===== config.mk =====
export PLATFORM = ihp-sg13g2
export DESIGN_NAME = firebird7_in_gate1_tessent_data_mux_sync
export DESIGN_NICKNAME = d
export VERILOG_FILES = /design/src/rtl/firebird7_in_gate1_tessent_data_mux_sync_pkg.sv /design/src/rtl/firebird7_in_gate1_tessent_data_mux_sync_lane.sv /design/src/rtl/firebird7_in_gate1_tessent_data_mux_sync.sv
export SDC_FILE = /design/constraint.sdc
export NUM_CORES = 1
export LEC_CHECK = 0
export BUFFER_PORTS_ARGS = -buffer_cell sg13g2_buf_4
export CAP_MARGIN = 10
export CORE_MARGIN = 25
export CORE_UTILIZATION = 61
export DETAILED_ROUTE_END_ITERATION = 8
export PLACE_DENSITY = 0.95
export REMOVE_ABC_BUFFERS = 1
export SLEW_MARGIN = 10
export SYNTH_ARGS = -nofsm -noshare
export SYNTH_HDL_FRONTEND = slang
export SYNTH_HIERARCHICAL = 1
export SYNTH_SLANG_ARGS = --single-unit

===== constraint.sdc =====
create_clock -name ijtag_tck -period 1.2 [get_ports ijtag_tck]
set_input_delay 0.24 -clock ijtag_tck [delete_from_list [all_inputs] [get_ports ijtag_tck]]
set_output_delay 0.24 -clock ijtag_tck [all_outputs]
set_load 0.01 [all_outputs]

===== src/rtl/firebird7_in_gate1_tessent_data_mux_sync_pkg.sv =====
// rtl/firebird7_in_gate1_tessent_data_mux_sync_pkg.sv - shared lane state type and counter sizing helper
package firebird7_in_gate1_tessent_data_mux_sync_pkg;

  // Per-lane source state: functional, freezing towards IJTAG, IJTAG, freezing towards functional.
  typedef enum logic [1:0] {
    FUNC         = 2'd0,
    HOLD_TO_IJ   = 2'd1,
    IJTAG        = 2'd2,
    HOLD_TO_FUNC = 2'd3
  } lane_state_e;

  // Hold counter width: enough to hold HOLD_CYCLES-1, never narrower than one bit.
  function automatic int cnt_width(input int hold);
    return (hold < 1) ? 1 : $clog2(hold + 1);
  endfunction

endpackage


===== src/rtl/firebird7_in_gate1_tessent_data_mux_sync_lane.sv =====
// rtl/firebird7_in_gate1_tessent_data_mux_sync_lane.sv - one override lane: FSM, hold counter, hold and shadow registers, output mux
module firebird7_in_gate1_tessent_data_mux_sync_lane
  import firebird7_in_gate1_tessent_data_mux_sync_pkg::*;
#(
  parameter int               WIDTH       = 3,
  parameter int               HOLD_CYCLES = 2,
  parameter logic [WIDTH-1:0] RESET_VALUE = '0
) (
  input  logic             ijtag_tck,
  input  logic             ijtag_reset,
  input  logic             ijtag_sel,
  input  logic             ijtag_update_en,
  input  logic [WIDTH-1:0] ijtag_data_in,
  input  logic [WIDTH-1:0] functional_data_in,
  output logic [WIDTH-1:0] data_out,
  output logic             active_sel,
  output logic             switch_busy
);

  localparam int CW = cnt_width(HOLD_CYCLES);
  // Value loaded on entry to a hold so that the lane stays frozen exactly HOLD_CYCLES cycles.
  localparam logic [CW-1:0] CNT_LOAD = (HOLD_CYCLES > 0) ? CW'(HOLD_CYCLES - 1) : '0;
  localparam logic [CW-1:0] CNT_ONE  = CW'(1);
  localparam bit            NO_HOLD  = (HOLD_CYCLES == 0);

  lane_state_e      r_state;
  logic [CW-1:0]    r_cnt;
  logic [WIDTH-1:0] r_hold;
  logic [WIDTH-1:0] r_shadow;

  lane_state_e      w_state_nxt;
  logic [CW-1:0]    w_cnt_nxt;
  logic [WIDTH-1:0] w_hold_nxt;

  // State, counter and frozen-value registers; reset returns the lane to functional at once.
  always_ff @(posedge ijtag_tck or posedge ijtag_reset) begin
    if (ijtag_reset) begin
      r_state <= FUNC;
      r_cnt   <= '0;
      r_hold  <= '0;
    end else begin
      r_state <= w_state_nxt;
      r_cnt   <= w_cnt_nxt;
      r_hold  <= w_hold_nxt;
    end
  end

  // Shadow loads on every update pulse regardless of lane state; a running hold keeps its own copy.
  always_ff @(posedge ijtag_tck or posedge ijtag_reset) begin
    if (ijtag_reset) begin
      r_shadow <= RESET_VALUE;
    end else if (ijtag_update_en) begin
      r_shadow <= ijtag_data_in;
    end
  end

  // Next-state logic: select is only sampled in FUNC/IJTAG, holds always run to completion.
  always_comb begin
    w_state_nxt = r_state;
    w_cnt_nxt   = r_cnt;
    w_hold_nxt  = r_hold;
    case (r_state)
      FUNC: begin
        if (ijtag_sel) begin
          w_hold_nxt  = functional_data_in;
          w_cnt_nxt   = CNT_LOAD;
          w_state_nxt = NO_HOLD ? IJTAG : HOLD_TO_IJ;
        end
      end
      HOLD_TO_IJ: begin
        if (r_cnt == '0) begin
          w_state_nxt = IJTAG;
        end else begin
          w_cnt_nxt = r_cnt - CNT_ONE;
        end
      end
      IJTAG: begin
        if (!ijtag_sel) begin
          w_hold_nxt  = r_shadow;
          w_cnt_nxt   = CNT_LOAD;
          w_state_nxt = NO_HOLD ? FUNC : HOLD_TO_FUNC;
        end
      end
      HOLD_TO_FUNC: begin
        if (r_cnt == '0) begin
          w_state_nxt = FUNC;
        end else begin
          w_cnt_nxt = r_cnt - CNT_ONE;
        end
      end
      default: begin
        w_state_nxt = FUNC;
      end
    endcase
  end

  // Output mux and status decodes of the registered state; functional data is a zero-cycle path.
  always_comb begin
    data_out    = functional_data_in;
    active_sel  = 1'b0;
    switch_busy = 1'b0;
    case (r_state)
      HOLD_TO_IJ, HOLD_TO_FUNC: begin
        data_out    = r_hold;
        switch_busy = 1'b1;
      end
      IJTAG: begin
        data_out   = r_shadow;
        active_sel = 1'b1;
      end
      default: begin
        data_out = functional_data_in;
      end
    endcase
  end

endmodule


===== src/rtl/firebird7_in_gate1_tessent_data_mux_sync.sv =====
// rtl/firebird7_in_gate1_tessent_data_mux_sync.sv - multi-lane IJTAG data-override mux with sequenced source switching
module firebird7_in_gate1_tessent_data_mux_sync
  import firebird7_in_gate1_tessent_data_mux_sync_pkg::*;
#(
  parameter int               WIDTH       = 3,
  parameter int               CHANNELS    = 6,
  parameter int               HOLD_CYCLES = 2,
  parameter logic [WIDTH-1:0] RESET_VALUE = '0
) (
  input  logic                      ijtag_tck,
  input  logic                      ijtag_reset,
  input  logic [CHANNELS-1:0]       ijtag_sel,
  input  logic                      ijtag_update_en,
  input  logic [CHANNELS*WIDTH-1:0] ijtag_data_in,
  input  logic [CHANNELS*WIDTH-1:0] functional_data_in,
  output logic [CHANNELS*WIDTH-1:0] data_out,
  output logic [CHANNELS-1:0]       active_sel,
  output logic [CHANNELS-1:0]       switch_busy
);

  // Lanes are independent; the top only slices the packed buses.
  for (genvar c = 0; c < CHANNELS; c++) begin : g_lane
    firebird7_in_gate1_tessent_data_mux_sync_lane #(
      .WIDTH       (WIDTH),
      .HOLD_CYCLES (HOLD_CYCLES),
      .RESET_VALUE (RESET_VALUE)
    ) u_lane (
      .ijtag_tck          (ijtag_tck),
      .ijtag_reset        (ijtag_reset),
      .ijtag_sel          (ijtag_sel[c]),
      .ijtag_update_en    (ijtag_update_en),
      .ijtag_data_in      (ijtag_data_in[c*WIDTH +: WIDTH]),
      .functional_data_in (functional_data_in[c*WIDTH +: WIDTH]),
      .data_out           (data_out[c*WIDTH +: WIDTH]),
      .active_sel         (active_sel[c]),
      .switch_busy        (switch_busy[c])
    );
  end

endmodule

==> out/metrics.cfg <==
[run_status]
status = complete, but fails checks
violations = fanout limit, setup timing

[power]
leakage_uw = 0.209
power.density_nw_per_um2 = 1190
peakVddDrop_mv = 12.2

[synthesis]
netlist_top_cells_area = dfrbpq_1 (45%), a21oi_1 (8.3%), buf_16 (8.3%)
syn-cell-area_um2 = 6530
ys_ff_latch = 60
yosysUniqueCellTypes = 18
synth_top_area_cell = dfrbpq_1
yosys_warnings = 9
synthFlopType = dfrbpq_1
synth_cells = 366
synth-seq-area-share = 0.450
avgSynthCellArea_um2 = 17.8
synth_top_area_frac = 0.450

[place]
post-dp-hpwl_um = 9790
placedInstanceArea_um2 = 7130
gp_congestion = 0.550
numPortBuffers = 74
place_ws_ps = 227

[route]
drt-total-wl_um = 13600
drt.antenna.violating_nets = 0
drcViolationCount = 0
vias = 3152
drt_iter0_markers = 282
vias_per_cell = 6.37
drtPass1Iterations = 4
wl_per_cell_um = 27.4

[layout]
drive_gt1_frac = 0.299
fillerInstances = 390
diodes = 0
fin_nets = 538
area_growth_pct = 21.8
design_area_um2 = 7950

[floorplan]
io_pins = 75
core_area_um2 = 10100
rows = 26
start_util = 0.647
chipWidth_um = 153
taps = 0
die_area_um2 = 23600
dieHeight_um = 153

[clocking]
htreeDepth = 4
cts_hold_buf = 0
numCtsBuffers = 17
clk_pin_slew_ps = 30
cts_tree = done
cts_buffer_depth = 2
clockRootBuffer = buf_4
insertion_delay_ps = 330
cts.sinks = 60

[timing]
setup_viol = 4
worst_slack_ps = -30.7
slew_headroom = 0.904
skew_ps = 3.51
tightest_slew_ps = 241
finalHoldViolations = 0
min_period_ps = 1230
rsz0062_at_grt = true
max_freq_mhz = 813
fin_tns_setup_ps = -69.0
drv_fanout = 1
slew_viol_final = 0
fin_crit_sh = 1.03

[critical_path]
r2r_start = g_lane[2].u_lane/r_state[1]
reg2reg_depth = 5
critPathLaunchType = flop
path_class = reg -> out
end_kind = output pin
worstPathRequired_ps = 960
rrSetupSlack_ps = 310
worstPathMaxFanout = 5
r2r_end = g_lane[2].u_lane/r_hold[2]
worstPathArrival_ps = 990

[grt]
grt_usage = 0.0783
overflow = 0
grt.busiest_layer = Metal2
grt_util_metal4 = 0.00230
grt_pass1_wl_um = 21100
grt_max_degree = 17
metal3_usage = 0.117
antenna_found_initial = 0
gr-usage-metal2 = 0.204
grt_pass1_vias = 3146

[worst_hold_path]
hold_start = ijtag_data_in[3]
min_path_type = in -> reg
holdPathEnd = g_lane[1].u_lane/r_shadow[0]
hold_depth = 2

[flow_run]
drv_cap = 0

[routing by layer]
| metal | vias up | routed length [µm] |
|---|---|---|
| Metal3 | 117 | 5860 |
| Metal1 | 1559 | - |
| Metal4 | 2 | 543 |
| Metal5 | - | 3 |
| Metal2 | 1474 | 7150 |
[logic make-up after synthesis]
group                  after synthesis  share of synthesized area
AND/OR/NAND/NOR                    144                      0.202
AO/OA/AOI/OAI                       78                      0.108
flip-flops                          60                      0.450
buffers and inverters               42                      0.128
multiplexers                        30                     0.0850
XOR/XNOR                            12                     0.0267
[where the power goes]
part / internal, µW / switching (µW) / total, µW
clock: 1010 / 575 / 1590
sequential: 3670 / 471 / 4140
combinational: 1980 / 1720 / 3700
total: 6660 / 2770 / 9430
[worst max path at each step]
stage / cells past startpoint / slack [ps] / from / to
floorplan: 2 / 380 / g_lane[1].u_lane/r_state[1] / data_out[5]
global placement: 5 / 280 / g_lane[0].u_lane/r_state[1] / data_out[1]
detailed placement: 5 / 230 / g_lane[0].u_lane/r_state[1] / data_out[1]
CTS: 5 / -40 / g_lane[0].u_lane/r_state[1] / data_out[0]
global route: 5 / -110 / g_lane[0].u_lane/r_state[1] / data_out[1]
finish: 5 / -30 / g_lane[0].u_lane/r_state[1] / data_out[1]
[worst max-delay path: stages, from the launching register on]
cell and delay (ps):
dfrbpq_2 230, buf_8 90, and2_1 90, a21oi_2 30, o21ai_1 100, buf_4 130
[area by class of cell]
class / instances / area (µm²) / area share
multi-input combinational: 264 / 2810 / 0.353
clock buffer: 17 / 392 / 0.0493
inverter: 24 / 196 / 0.0246
clock inverter: 4 / 21.8 / 0.00274
timing repair buffer: 126 / 1570 / 0.198
sequential: 60 / 2960 / 0.373
[through the flow]
stage,total power (µW),util,hold slack (ps),instances
2_1_floorplan,5770,-,266,348
3_3_place_gp,7070,0.706,276,451
3_5_place_dp,7240,0.706,280,451
4_1_cts,9160,0.770,90.0,486
5_1_grt,9990,0.788,72.0,495
6_report,9430,0.788,97.0,495
[Yosys cell counts (12+ instances only)]
cell and instances:
or3_1 18, nand2b_1 24, inv_2 12, nand2_1 18, nor2_1 18, and2_1 18
a21oi_1 60, dfrbpq_1 60, mux2_1 24, buf_16 12, nor3_1 42, inv_1 12
o21ai_1 18
[placed cells by master, fill, tap and decap left out, drive strengths merged]
cell type | synthesis | layout
xor2 | 6 | 6
o21ai | 18 | 18
inv | 24 | 28
nand2 | 18 | 18
mux2 | 30 | 30
nand2b | 24 | 24
and2 | 18 | 18
or3 | 18 | 18
a21oi | 60 | 60
nor2 | 18 | 18
xnor2 | 6 | 6
nor3 | 42 | 42
buf | 18 | 143
or2 | 6 | 6
dfrbpq | 60 | 60
[registers in the layout, indices dropped and copies added (netlist names)]
signal	flops
g_lane.u_lane/r_hold	18
g_lane.u_lane/r_shadow	18
g_lane.u_lane/r_cnt	12
g_lane.u_lane/r_state	12
[timing repair]
| item | in CTS | in global routing |
|---|---|---|
| setup endpoints to repair | 20 | 19 |
| setup buffers | 14 | 9 |
| resized for setup | 31 | 20 |
| pin swaps | 5 | 11 |
Note: power is estimated with default switching activity, not from simulation.
